`src/rtl/sram_manager_pipe_if.sv`:
```
// sramc-side bus of sram_manager_pipe: word address, write data/enable out, read data back.
// master = the manager, slave = the SRAM controller.
interface sram_manager_pipe_if #(
   parameter int DATA_WIDTH = 32
);
   logic [DATA_WIDTH-1:0] memory_read;
   logic [DATA_WIDTH-1:0] memory_write;
   logic [31:0]           memory_address;
   logic                  memory_write_enable;

   modport master (
      input  memory_read,
      output memory_write,
      output memory_address,
      output memory_write_enable
   );

   modport slave (
      output memory_read,
      input  memory_write,
      input  memory_address,
      input  memory_write_enable
   );
endinterface

```
`src/rtl/sram_manager_pipe.sv`:
```
// sram_manager_pipe: fully pipelined load/store unit between issue stage, sramc and register files.
// Optional store-to-load forwarding is built when macro SRAM_FWD_EN is defined.
module sram_manager_pipe #(
   parameter int READ_LATENCY = 2,
   parameter int ADDR_WIDTH   = 20,
   parameter int DATA_WIDTH   = 32,
   parameter int REG_WIDTH    = 5
) (
   input  logic                   clk,
   input  logic                   reset,
   input  logic [31:0]            inst,
   input  logic [DATA_WIDTH-1:0]  rs,
   input  logic [DATA_WIDTH-1:0]  rt,
   input  logic [DATA_WIDTH-1:0]  imm,
   sram_manager_pipe_if.master    mem,
   output logic                   enable,
   output logic [REG_WIDTH-1:0]   addr,
   output logic [DATA_WIDTH-1:0]  data,
   output logic                   float
);

   localparam logic [5:0] OP_LDI  = 6'b101000;
   localparam logic [5:0] OP_STI  = 6'b101001;
   localparam logic [5:0] OP_LDR  = 6'b101100;
   localparam logic [5:0] OP_FLDI = 6'b101010;
   localparam logic [5:0] OP_FSTI = 6'b101011;
   localparam logic [5:0] OP_FLDR = 6'b101110;

   logic                  is_load;
   logic                  is_store;
   logic                  is_rform;
   logic                  is_float;
   logic [DATA_WIDTH-1:0] eff_sum;
   logic [ADDR_WIDTH-1:0] eff_addr;
   logic [REG_WIDTH-1:0]  issue_dest;

   always_comb begin
      is_load  = 1'b0;
      is_store = 1'b0;
      is_rform = 1'b0;
      is_float = 1'b0;
      case (inst[31:26])
         OP_LDI:  is_load = 1'b1;
         OP_STI:  is_store = 1'b1;
         OP_LDR:  begin is_load = 1'b1; is_rform = 1'b1; end
         OP_FLDI: begin is_load = 1'b1; is_float = 1'b1; end
         OP_FSTI: is_store = 1'b1;
         OP_FLDR: begin is_load = 1'b1; is_rform = 1'b1; is_float = 1'b1; end
         default: ;
      endcase
   end

   // Address wraps modulo 2**ADDR_WIDTH; upper sum bits are simply dropped.
   assign eff_sum    = rs + (is_rform ? rt : imm);
   assign eff_addr   = eff_sum[ADDR_WIDTH-1:0];
   assign issue_dest = is_rform ? REG_WIDTH'(inst[15:11]) : REG_WIDTH'(inst[20:16]);

   always_comb begin
      mem.memory_address      = '0;
      mem.memory_write        = '0;
      mem.memory_write_enable = 1'b0;
      if (reset && (is_load || is_store)) begin
         mem.memory_address      = 32'(eff_addr);
         mem.memory_write        = is_store ? rt : '0;
         mem.memory_write_enable = is_store;
      end
   end

   logic [READ_LATENCY-1:0] valid_q, valid_d;
   logic [READ_LATENCY-1:0] float_q, float_d;
   logic [REG_WIDTH-1:0]    dest_q [READ_LATENCY];
   logic [REG_WIDTH-1:0]    dest_d [READ_LATENCY];

   always_comb begin
      valid_d[0] = is_load;
      float_d[0] = is_float;
      dest_d[0]  = issue_dest;
      for (int i = 1; i < READ_LATENCY; i++) begin
         valid_d[i] = valid_q[i-1];
         float_d[i] = float_q[i-1];
         dest_d[i]  = dest_q[i-1];
      end
   end

   always_ff @(posedge clk or negedge reset) begin
      if (!reset) begin
         valid_q <= '0;
         float_q <= '0;
         for (int i = 0; i < READ_LATENCY; i++) dest_q[i] <= '0;
      end else begin
         valid_q <= valid_d;
         float_q <= float_d;
         dest_q  <= dest_d;
      end
   end

   logic [DATA_WIDTH-1:0] load_data;

`ifdef SRAM_FWD_EN
   // Store history: entry 0 is the youngest store; the match is resolved at load issue.
   logic [READ_LATENCY-1:0] st_valid_q, st_valid_d;
   logic [ADDR_WIDTH-1:0]   st_addr_q [READ_LATENCY];
   logic [ADDR_WIDTH-1:0]   st_addr_d [READ_LATENCY];
   logic [DATA_WIDTH-1:0]   st_data_q [READ_LATENCY];
   logic [DATA_WIDTH-1:0]   st_data_d [READ_LATENCY];
   logic [READ_LATENCY-1:0] hit_q, hit_d;
   logic [DATA_WIDTH-1:0]   fdata_q [READ_LATENCY];
   logic [DATA_WIDTH-1:0]   fdata_d [READ_LATENCY];
   logic                    issue_hit;
   logic [DATA_WIDTH-1:0]   issue_fdata;

   always_comb begin
      issue_hit   = 1'b0;
      issue_fdata = '0;
      for (int i = READ_LATENCY - 1; i >= 0; i--) begin
         if (st_valid_q[i] && st_addr_q[i] == eff_addr) begin
            issue_hit   = 1'b1;
            issue_fdata = st_data_q[i];
         end
      end
   end

   always_comb begin
      st_valid_d = st_valid_q;
      st_addr_d  = st_addr_q;
      st_data_d  = st_data_q;
      if (is_store) begin
         st_valid_d[0] = 1'b1;
         st_addr_d[0]  = eff_addr;
         st_data_d[0]  = rt;
         for (int i = 1; i < READ_LATENCY; i++) begin
            st_valid_d[i] = st_valid_q[i-1];
            st_addr_d[i]  = st_addr_q[i-1];
            st_data_d[i]  = st_data_q[i-1];
         end
      end
      hit_d[0]   = is_load && issue_hit;
      fdata_d[0] = issue_fdata;
      for (int i = 1; i < READ_LATENCY; i++) begin
         hit_d[i]   = hit_q[i-1];
         fdata_d[i] = fdata_q[i-1];
      end
   end

   always_ff @(posedge clk or negedge reset) begin
      if (!reset) begin
         st_valid_q <= '0;
         hit_q      <= '0;
         for (int i = 0; i < READ_LATENCY; i++) begin
            st_addr_q[i] <= '0;
            st_data_q[i] <= '0;
            fdata_q[i]   <= '0;
         end
      end else begin
         st_valid_q <= st_valid_d;
         st_addr_q  <= st_addr_d;
         st_data_q  <= st_data_d;
         hit_q      <= hit_d;
         fdata_q    <= fdata_d;
      end
   end

   assign load_data = hit_q[READ_LATENCY-1] ? fdata_q[READ_LATENCY-1] : mem.memory_read;
`else
   assign load_data = mem.memory_read;
`endif

   assign enable = valid_q[READ_LATENCY-1];
   assign addr   = enable ? dest_q[READ_LATENCY-1] : '0;
   assign float  = enable ? float_q[READ_LATENCY-1] : 1'b0;
   assign data   = enable ? load_data : '0;

endmodule

```
`src/flat_wrapper.sv`:
```
// flat-port wrapper written by rule: the top's interface ports become plain ports
module sram_manager_pipe_flat 
#(
   parameter int READ_LATENCY = 2,
   parameter int ADDR_WIDTH   = 20,
   parameter int DATA_WIDTH   = 32,
   parameter int REG_WIDTH    = 5
)
  (clk, reset, inst, rs, rt, imm, enable, addr, data, float, mem_memory_read, mem_memory_write, mem_memory_address, mem_memory_write_enable);
  sram_manager_pipe_if #(.DATA_WIDTH(DATA_WIDTH)) mem_i ();
  input  logic clk;
  input  logic reset;
  input  logic [31:0] inst;
  input  logic [DATA_WIDTH-1:0] rs;
  input  logic [DATA_WIDTH-1:0] rt;
  input  logic [DATA_WIDTH-1:0] imm;
  output logic enable;
  output logic [REG_WIDTH-1:0] addr;
  output logic [DATA_WIDTH-1:0] data;
  output logic float;
  input wire logic [$bits(mem_i.memory_read)-1:0] mem_memory_read;
  output wire logic [$bits(mem_i.memory_write)-1:0] mem_memory_write;
  output wire logic [$bits(mem_i.memory_address)-1:0] mem_memory_address;
  output wire logic [$bits(mem_i.memory_write_enable)-1:0] mem_memory_write_enable;
  assign mem_i.memory_read = mem_memory_read;
  assign mem_memory_write = mem_i.memory_write;
  assign mem_memory_address = mem_i.memory_address;
  assign mem_memory_write_enable = mem_i.memory_write_enable;
  sram_manager_pipe #(.READ_LATENCY(READ_LATENCY), .ADDR_WIDTH(ADDR_WIDTH), .DATA_WIDTH(DATA_WIDTH), .REG_WIDTH(REG_WIDTH)) u_core (.clk(clk), .reset(reset), .inst(inst), .rs(rs), .rt(rt), .imm(imm), .mem(mem_i), .enable(enable), .addr(addr), .data(data), .float(float));
endmodule
```
`config.mk`:
```
export PLATFORM = asap7
export DESIGN_NAME = sram_manager_pipe_flat
export DESIGN_NICKNAME = d
export VERILOG_FILES = /design/src/rtl/sram_manager_pipe_if.sv /design/src/rtl/sram_manager_pipe.sv /design/src/flat_wrapper.sv
export SDC_FILE = /design/constraint.sdc
export NUM_CORES = 1
export LEC_CHECK = 0
export BUFFER_PORTS_ARGS = -buffer_cell BUFx4_ASAP7_75t_R
export CORE_ASPECT_RATIO = 1.75
export CORE_MARGIN = 1.5
export CORE_UTILIZATION = 40
export CORNER = WC
export DETAILED_ROUTE_END_ITERATION = 8
export PLACE_DENSITY = 0.82
export SLEW_MARGIN = 40
export SYNTH_ARGS = -nofsm -noshare
export SYNTH_HDL_FRONTEND = slang
export SYNTH_SLANG_ARGS = --single-unit
export TNS_END_PERCENT = 10
```
`constraint.sdc`:
```
# times in ps, capacitances in fF
create_clock -name clk -period 770 [get_ports clk]
set_input_delay 0 -clock clk [delete_from_list [all_inputs] [get_ports clk]]
set_output_delay 0 -clock clk [all_outputs]
set_load 0.5 [all_outputs]
```
==> impl_metrics.ini, run 1 <==
[status]
status = finished clean

[critical_path]
worstSetupEndpointType = output pin
setup.worst_path.class = in -> out
cp.required_ps = 770
cp.arrival_ps = 733
cp-start-kind = primary input
crit_fanout = 14

[yosys]
ys_async_sr_fraction_pct = 100.0
syn_area_um2 = 38.59
synthDistinctLibCells = 34
synth_seq_area_share_pct = 13.75
synthTopCellsByArea = AND2x2 25%, DFFASRHQNx1 14%, XOR2x2 12%
synth_top_flop_cell = DFFASRHQNx1
ys_ff_latch = 14
yosysTopAreaCellShare_pct = 25.39
synth_area_per_cell_um2 = 0.1100
yosysWarnings = 1
synth_cells = 351
yosys.area.top_type = AND2x2

[min_path]
hold_path.class = in -> reg

[cells_and_area]
final_cell_mix = 216 x BUFx4, 112 x AND2x2, 35 x AO21x1
diodes = 0
final_nets = 757
final_cell_area_um2 = 64.62
layout-drive-gt1-share_pct = 72.85
final_cells = 687
layout_commonest_cell = BUFx4
area_delta_synth_final_pct = 67.44

[clock_tree]
cts_setup_buffers = 0
ctsHoldBuffers = 21
clk_path_buf_depth = 2
numCtsBuffers = 3
htree_levels = 1
clk_pin_slew_worst_paths_ps = 25
ctsResizeCount = 0
clock_latency_ps = 69
cts_tree = done
cts_root_buf = BUFx4
cts_sinks = 14

[routing]
drtIter0Drc = 57
first_pass_iters = 3
vias = 4030
finalWirelength_mm = 1.398
routed_via_density = 5.866
drc = 0
ant_nets = 0
avgRoutedWirePerCell_um = 2.035

[global_routing]
grt_pass1_vias = 4163
grt_pass1_wl_mm = 2.095
grt_max_degree = 34
grtUsageTotal_pct = 9.676
grt-ovfl-total = 0

[place]
postPlaceCellArea_um2 = 62.61
dp.cells = 662
hpwlAfterDp_mm = 1.272
port_buffers = 213
gp_congestion = 0.5755

[floorplan]
rows = 47
pin_count = 266
die_area_um2 = 166.7
fp.dieH_um = 15.99
core_um2 = 93.88
die_w_um = 10.43
start_util_pct = 41.11

[timing]
finalHoldViolCount = 0
max_clock_freq_ghz = 1.364
period_minus_slack_ps = 733.2
period_share_pct = 95.22
worstMarginPinSlew_ps = 151.7
clock-skew-final_ps = 1.942
fin_tns_setup_ps = 0
rsz0062_at_grt = false
setup_violations = 0
slew_violations = 0
max-slew-margin-rel_pct = 52.59

[pwr]
combPwrFrac_pct = 66.2
peakVddDrop_mv = 0.5532
leakagePower_uw = 1.099
seqPwrFrac_pct = 16.7
swShare_pct = 30.66
clockPowerShare_pct = 17.1
netSwitchingPower_uw = 25.03
p_int_uw = 55.50
powerDensity_mw_per_mm2 = 1263

[run]
drv_cap = 0
[registers in the layout (all words and copies together), names as in the netlist]
name	count
u_core.dest_d	5
u_core.dest_q	5
u_core.float_q	2
u_core.valid_q	2
[layer usage]
metal	track usage [%]	up-vias	routed length, um
M5	4.732	0	122
M6	0	0	0
M2	14.88	1956	403
M7	0	-	0
M1	-	1640	-
M4	5.243	112	170
M3	21.94	322	702
[cells in the mapped netlist, types with 2 or more instances]
library cell,instances
OA21x2,11
AOI21x1,2
AND5x1,14
NOR3x1,2
AND3x1,13
OR2x2,7
AND2x2,112
DFFASRHQNx1,14
NAND2x1,6
OR3x1,4
XOR2x2,29
INVx1,16
OA211x2,3
OAI21x1,5
XNOR2x2,2
NOR2x1,10
AO21x1,35
BUFx2,27
MAJx2,15
AO32x1,3
AND4x1,6
AO221x1,3
[area by class of cell]
cell class | instances | area (um^2)
multi-input combinational | 290 | 30.30
fill | 535 | 29.26
timing repair buffer | 243 | 23.95
sequential | 14 | 5.307
tap | 94 | 2.741
tie | 26 | 1.137
inverter | 16 | 0.6998
clock buffer | 4 | 0.4811
[kinds of logic (layout without fill, tap and decap cells)]
kind of cell	after synthesis	count (layout)	share of synthesized area, %
AND/OR/NAND/NOR	176	176	41.78
AO/OA/AOI/OAI	67	67	18.21
buffers and inverters	45	263	7.518
XOR/XNOR	31	31	12.88
adder cells (fa/ha/maj)	16	16	5.629
flip-flops	14	14	13.75
other	2	26	0.2267
[final timing paths]
path                                   from                     end  slack (ps)  cells past startpoint
hold reg to reg            u_core.dest_d[4]        u_core.dest_q[4]          64                      1
min in group asynchronous             reset        u_core.dest_d[2]          17                      4
setup / recovery                   inst[29]  mem_memory_address[16]          37                     18
max in group asynchronous             reset        u_core.dest_d[4]         724                      4
hold / removal                     inst[29]       u_core.valid_q[0]         0.8                      3
setup reg to reg           u_core.dest_d[0]        u_core.dest_q[0]         639                      1
[power groups by stage]
stage               sequential [uW]  combinational [uW]  clock, uW
floorplan                      13.8                32.9          0
global placement               13.9                51.7          0
detailed placement             13.9                52.4          0
CTS                            13.7                54.0       14.0
global route                   13.7                56.2       14.7
finish                         13.7                54.0       14.0
[metrics by stage]
step / total power, uW / worst slack, ps / util [%] / hold WS [ps]
floorplan: 46.71 / 103.8 / - / -28.25
global placement: 65.59 / 65.68 / 66.50 / 12.04
detailed placement: 66.38 / 61.55 / 66.69 / 12.13
CTS: 81.58 / 34.12 / 68.83 / 1.605
global route: 84.62 / 8.790 / 68.83 / 0.5203
finish: 81.62 / 36.78 / 68.83 / 0.8483
[worst max-delay path, cell delays in order]
cell and delay [ps]:
BUFx2 23, BUFx4 42, AND2x2 54, AND4x1 47
AND2x2 35, AO21x1 36, AND2x2 37, FAx1 46
INVx1 29, AO222x2 67, AO32x1 59, AND5x1 47
OAI21x1 25, NAND2x1 23, AO221x1 50, XOR2x2 50
AND2x2 28, BUFx4 32
Note: power is estimated with default switching activity, not from simulation.
==> run 2, diff against run 1 <==
--- a/config.mk
+++ b/config.mk
@@ -10,7 +10,9 @@
 export CORE_MARGIN = 1.5
 export CORE_UTILIZATION = 40
 export CORNER = WC
+export CTS_BUF_LIST = BUFx16f_ASAP7_75t_R
 export DETAILED_ROUTE_END_ITERATION = 8
+export GPL_ROUTABILITY_DRIVEN = 1
 export PLACE_DENSITY = 0.82
 export SLEW_MARGIN = 40
 export SYNTH_ARGS = -nofsm -noshare
==> run 2 against run 1 <==
Design area shrank 0.63%. Via count stayed put. Critical path depth is 1 lower. Global-route usage up 0.099 points. Sequential power barely moved. Cell count is 1.9% lower. Register-to-register slack got worse by 3 ps. Combinational power down 2%. Sequential cell count stayed put.
==> impl_metrics.ini, run 2 (same netlist as run 1, synthesis figures left out) <==
[global_routing]
grt_max_degree = 34
grt-ovfl-total = 0
grt_pass1_vias = 4115
grtUsageTotal_pct = 9.775
grt_pass1_wl_mm = 2.108

[cells_and_area]
layout-drive-gt1-share_pct = 72.24
final_cell_area_um2 = 64.21
diodes = 0
fin_util_pct = 68.40
final-seq-area_um2 = 5.307
nFillCells = 534
multi_input_area_um2 = 30.30
layout_commonest_cell = BUFx4
final_cell_mix = 213 x BUFx4, 112 x AND2x2, 35 x AO21x1
area_delta_synth_final_pct = 66.38
final_nets = 744

[timing]
rsz0062_at_grt = false
finalHoldViolCount = 0
slew_violations = 0
period_minus_slack_ps = 708.0
setup_violations = 0
max_clock_freq_ghz = 1.412
period_share_pct = 91.95
fin_tns_setup_ps = 0
clock-skew-final_ps = 0.8063
max-slew-margin-rel_pct = 52.46
worstMarginPinSlew_ps = 152.1

[floorplan]
die_area_um2 = 166.7
rows = 47
fp.dieH_um = 15.99
die_w_um = 10.43
start_util_pct = 41.11
core_um2 = 93.88
pin_count = 266

[critical_path]
reg2reg_slack_ps = 636
cp.required_ps = 770
crit_fanout = 14
cp.arrival_ps = 708
timing.rr.end = u_core.dest_q[1]
rr_worst_depth = 1
timing.rr.start = u_core.dest_d[1]
setup.worst_path.class = in -> out
worstSetupEndpointType = output pin
cp-start-kind = primary input

[clock_tree]
cts_tree = done
clk_path_buf_depth = 2
ctsResizeCount = 0
cts_root_buf = BUFx16f
cts_sinks = 14
htree_levels = 1
clock_latency_ps = 48
numCtsBuffers = 3
clk_pin_slew_worst_paths_ps = 12

[place]
hpwlAfterDp_mm = 1.272
gp_congestion = 0.5755
port_buffers = 213
postPlaceCellArea_um2 = 62.61

[pwr]
leakagePower_uw = 1.100
powerDensity_mw_per_mm2 = 1482
peakVddDrop_mv = 0.8991

[min_path]
min_path_cells = 2
hold_path.class = in -> reg
min_to = u_core.valid_q[0]
min_from = inst[29]

[routing]
finalWirelength_mm = 1.404
avgRoutedWirePerCell_um = 2.083
drc = 0
vias = 4030
first_pass_iters = 3
drtIter0Drc = 63
ant_nets = 0
routed_via_density = 5.979

[status]
status = finished clean

[run]
drv_cap = 0
[run 2: changes by cell type in the layout (fill, tap and decap cells not counted), sizes merged]
cell  previous run  this run
BUF            247       233
INV             16        17
[run 2: area by class of cell]
cell class / instances / share of cell area (%)
multi-input cells: 290 / 47.18
well taps: 94 / 4.269
flip-flops and latches: 14 / 8.265
clock buffers: 3 / 1.499
inverters: 16 / 1.090
tie cells: 26 / 1.771
clock inverters: 1 / 0.09083
repair buffers: 230 / 35.83
[run 2: critical path, stage by stage]
cell and delay, ps:
BUFx4 38, AND2x2 54, AND4x1 47, AND2x2 35
AO21x1 36, AND2x2 37, FAx1 48, INVx1 29
AO222x2 67, AO32x1 59, AND5x1 47, OAI21x1 25
NAND2x1 24, AO221x1 50, XOR2x2 50, AND2x2 28
BUFx4 32
[run 2: layer usage]
| layer | global-route usage [%] | vias up | part of all wire [%] | routed length (um) |
|---|---|---|---|---|
| M7 | 0 | - | 0 | 0 |
| M6 | 0 | 0 | 0 | 0 |
| M5 | 5.020 | 0 | 8.9 | 125 |
| M4 | 5.195 | 109 | 13 | 178 |
| M3 | 21.99 | 345 | 50 | 704 |
| M2 | 15.11 | 1962 | 28 | 396 |
| M1 | - | 1614 | - | - |
[run 2: worst max path at each step]
stage,start,to,slack (ps),cells past startpoint
5_1_grt,inst[29],mem_memory_address[16],36,17
2_1_floorplan,inst[29],mem_memory_address[16],104,17
4_1_cts,inst[29],mem_memory_address[16],61,17
6_report,inst[29],mem_memory_address[16],62,17
3_3_place_gp,inst[29],mem_memory_address[16],66,17
3_5_place_dp,inst[29],mem_memory_address[16],62,17
[run 2: power by group]
group          leakage [uW]  switching [uW]  total, uW  internal [uW]
logic                  1.05            19.4       53.1           32.7
registers            0.0324           0.379       13.8           13.4
clock network        0.0219            6.99       28.3           21.3
[run 2: per-stage QoR]
stage               hold slack [ps]  std cells  total power (uW)  setup slack (ps)
finish                        2.805        674             95.17             61.97
global route                  3.078        674             98.15             36.20
CTS                           1.531        674             95.16             61.08
global placement              12.04        660             65.59             65.68
detailed placement            12.13        662             66.38             61.55
floorplan                    -28.25        375             46.71             103.8
[run 2: repair_timing]
action,4_1_cts,5_1_grt
setup buffers,0,0
endpoints found under the setup margin,0,0
endpoints found under the hold margin,20,0
hold buffers,8,0
==> run 3, diff against run 2 <==
--- a/config.mk
+++ b/config.mk
@@ -6,7 +6,7 @@
 export NUM_CORES = 1
 export LEC_CHECK = 0
 export BUFFER_PORTS_ARGS = -buffer_cell BUFx4_ASAP7_75t_R
-export CORE_ASPECT_RATIO = 1.75
+export CORE_ASPECT_RATIO = 0.5
 export CORE_MARGIN = 1.5
 export CORE_UTILIZATION = 40
 export CORNER = WC
==> run 3 against run 2 <==
Worst hold slack gained 17 ps. Combinational power barely moved. Sequential power barely moved. Cell count down 6.4%. Non-clock buffer count grew 1. First-iteration DRC count is 24% higher. Critical path depth rose by 1. Design area fell by 1.9%. Critical path type unchanged. Largest cell class unchanged.
==> impl_metrics.ini, run 3 (same netlist as run 1, synthesis figures left out) <==
[status]
status = finished clean

[global_routing]
grtUsageTotal_pct = 9.200
m3_usage_pct = 18.40
grt_max_degree = 34
grtUsagem4_pct = 3.164
grtUsagem2_pct = 17.44
grt.busiest_layer = M3
grt_pass1_vias = 4004
grt-ovfl-total = 0
grt_pass1_wl_mm = 1.988

[pwr]
combPwrFrac_pct = 55.5
peakVddDrop_mv = 1.473
powerDensity_mw_per_mm2 = 1518
p_total_uw = 95.62
p_int_uw = 67.38
netSwitchingPower_uw = 27.13
clockPowerShare_pct = 30.1
leakagePower_uw = 1.099
seqPwrFrac_pct = 14.4
swShare_pct = 28.38

[place]
gp_congestion = 0.5410
port_buffers = 213
postPlaceCellArea_um2 = 61.29
hpwlAfterDp_mm = 1.173

[cells_and_area]
layout-drive-gt1-share_pct = 72.29
final_nets = 745
final-seq-area_um2 = 5.307
multi_input_area_um2 = 30.30
nFillCells = 532
fin_util_pct = 67.22
final_cell_mix = 213 x BUFx4, 112 x AND2x2, 35 x AO21x1
diodes = 0
layout_commonest_cell = BUFx4
final_cell_area_um2 = 62.97
area_delta_synth_final_pct = 63.17

[routing]
routed_via_density = 6.477
vias = 4087
drtIter0Drc = 78
drc = 0
finalWirelength_mm = 1.328
first_pass_iters = 4
ant_nets = 0
avgRoutedWirePerCell_um = 2.105

[critical_path]
timing.rr.end = u_core.dest_q[2]
reg2reg_slack_ps = 637
cp-startpoint = inst[29]
cp-start-kind = primary input
cp.required_ps = 770
worstSetupEndpointType = output pin
timing.rr.start = u_core.dest_d[2]
setup.worst_path.class = in -> out
cp.arrival_ps = 713
crit_fanout = 5
rr_worst_depth = 1

[clock_tree]
htree_levels = 1
cts_sinks = 14
cts_root_buf = BUFx16f
clk_path_buf_depth = 2
ctsResizeCount = 0
clk_pin_slew_worst_paths_ps = 13
clock_latency_ps = 49
numCtsBuffers = 3
cts_tree = done

[floorplan]
fp.dieH_um = 9.946
pin_count = 266
die_area_um2 = 168.0
die_w_um = 16.89
rows = 25
core_um2 = 93.68
start_util_pct = 41.20

[min_path]
min_to = u_core.dest_d[0]
hold_path.class = in -> reg
min_from = inst[11]
min_path_cells = 3

[timing]
fin_tns_setup_ps = 0
finalHoldViolCount = 0
setup_violations = 0
period_minus_slack_ps = 712.8
slew_violations = 0
whs_ps = 20.29
max_clock_freq_ghz = 1.403
max-slew-margin-rel_pct = 53.49
rsz0062_at_grt = false
clock-skew-final_ps = 1.569
worstMarginPinSlew_ps = 148.8
period_share_pct = 92.57

[run]
drv_cap = 0
==> run 3: cell types whose count changed in the layout (fill, tap and decap cells not counted) <==
cell | previous run | this run
BUFx2 | 15 | 18
BUFx3 | 2 | 0
==> run 3: what timing repair did <==
action | CTS | global route
endpoints found under the hold margin | 21 | 0
setup buffers | 0 | 0
hold buffers | 9 | 0
endpoints found under the setup margin | 0 | 0
==> run 3: critical path, cell delays in order <==
cell,delay (ps)
BUFx2,23
BUFx4,42
AND2x2,34
AND4x1,41
AND2x2,39
AO21x1,36
AND2x2,37
FAx1,44
INVx1,29
AO222x2,67
AO32x1,58
AND5x1,47
OAI21x1,29
NAND2x1,24
AO221x1,49
XOR2x2,50
AND2x2,27
BUFx4,33
==> run 3: worst max path at each step <==
stage	to	slack, ps
detailed placement	mem_memory_address[16]	80
finish	mem_memory_address[16]	57
floorplan	mem_memory_address[16]	104
global route	mem_memory_address[16]	31
global placement	mem_memory_address[16]	86
CTS	mem_memory_address[16]	57
==> run 3: through the flow <==
step	setup slack, ps	cells
after global placement	85.92	618
after global routing	31.12	631
after detailed placement	80.06	618
final	57.24	631
after floorplan	103.8	375
after CTS	57.25	631
==> run 3: routing by layer <==
| layer | vias to the layer above | part of all wire [%] | wire [um] |
|---|---|---|---|
| M1 | 1616 | - | - |
| M2 | 1982 | 33 | 442 |
| M5 | 2 | 12 | 153 |
| M6 | 0 | 0.30 | 4 |
| M4 | 159 | 9.4 | 125 |
| M7 | - | 0 | 0 |
| M3 | 328 | 45 | 602 |
==> run 3: cell type report <==
class | instances | area share [%]
Multi-Input combinational cell | 290 | 48.11
Timing Repair Buffer | 231 | 36.61
Sequential cell | 14 | 8.428
Tap cell | 50 | 2.315
Tie cell | 26 | 1.806
Clock buffer | 3 | 1.528
Inverter | 16 | 1.111
Clock inverter | 1 | 0.09261
==> run 3: power groups by stage <==
| stage | clock network, uW | registers (uW) | logic, uW |
|---|---|---|---|
| 3_3_place_gp | 0 | 13.9 | 51.8 |
| 6_report | 28.8 | 13.8 | 53.1 |
| 5_1_grt | 29.4 | 13.8 | 55.4 |
| 4_1_cts | 28.7 | 13.8 | 53.0 |
| 2_1_floorplan | 0 | 13.8 | 32.9 |
| 3_5_place_dp | 0 | 14.0 | 52.3 |
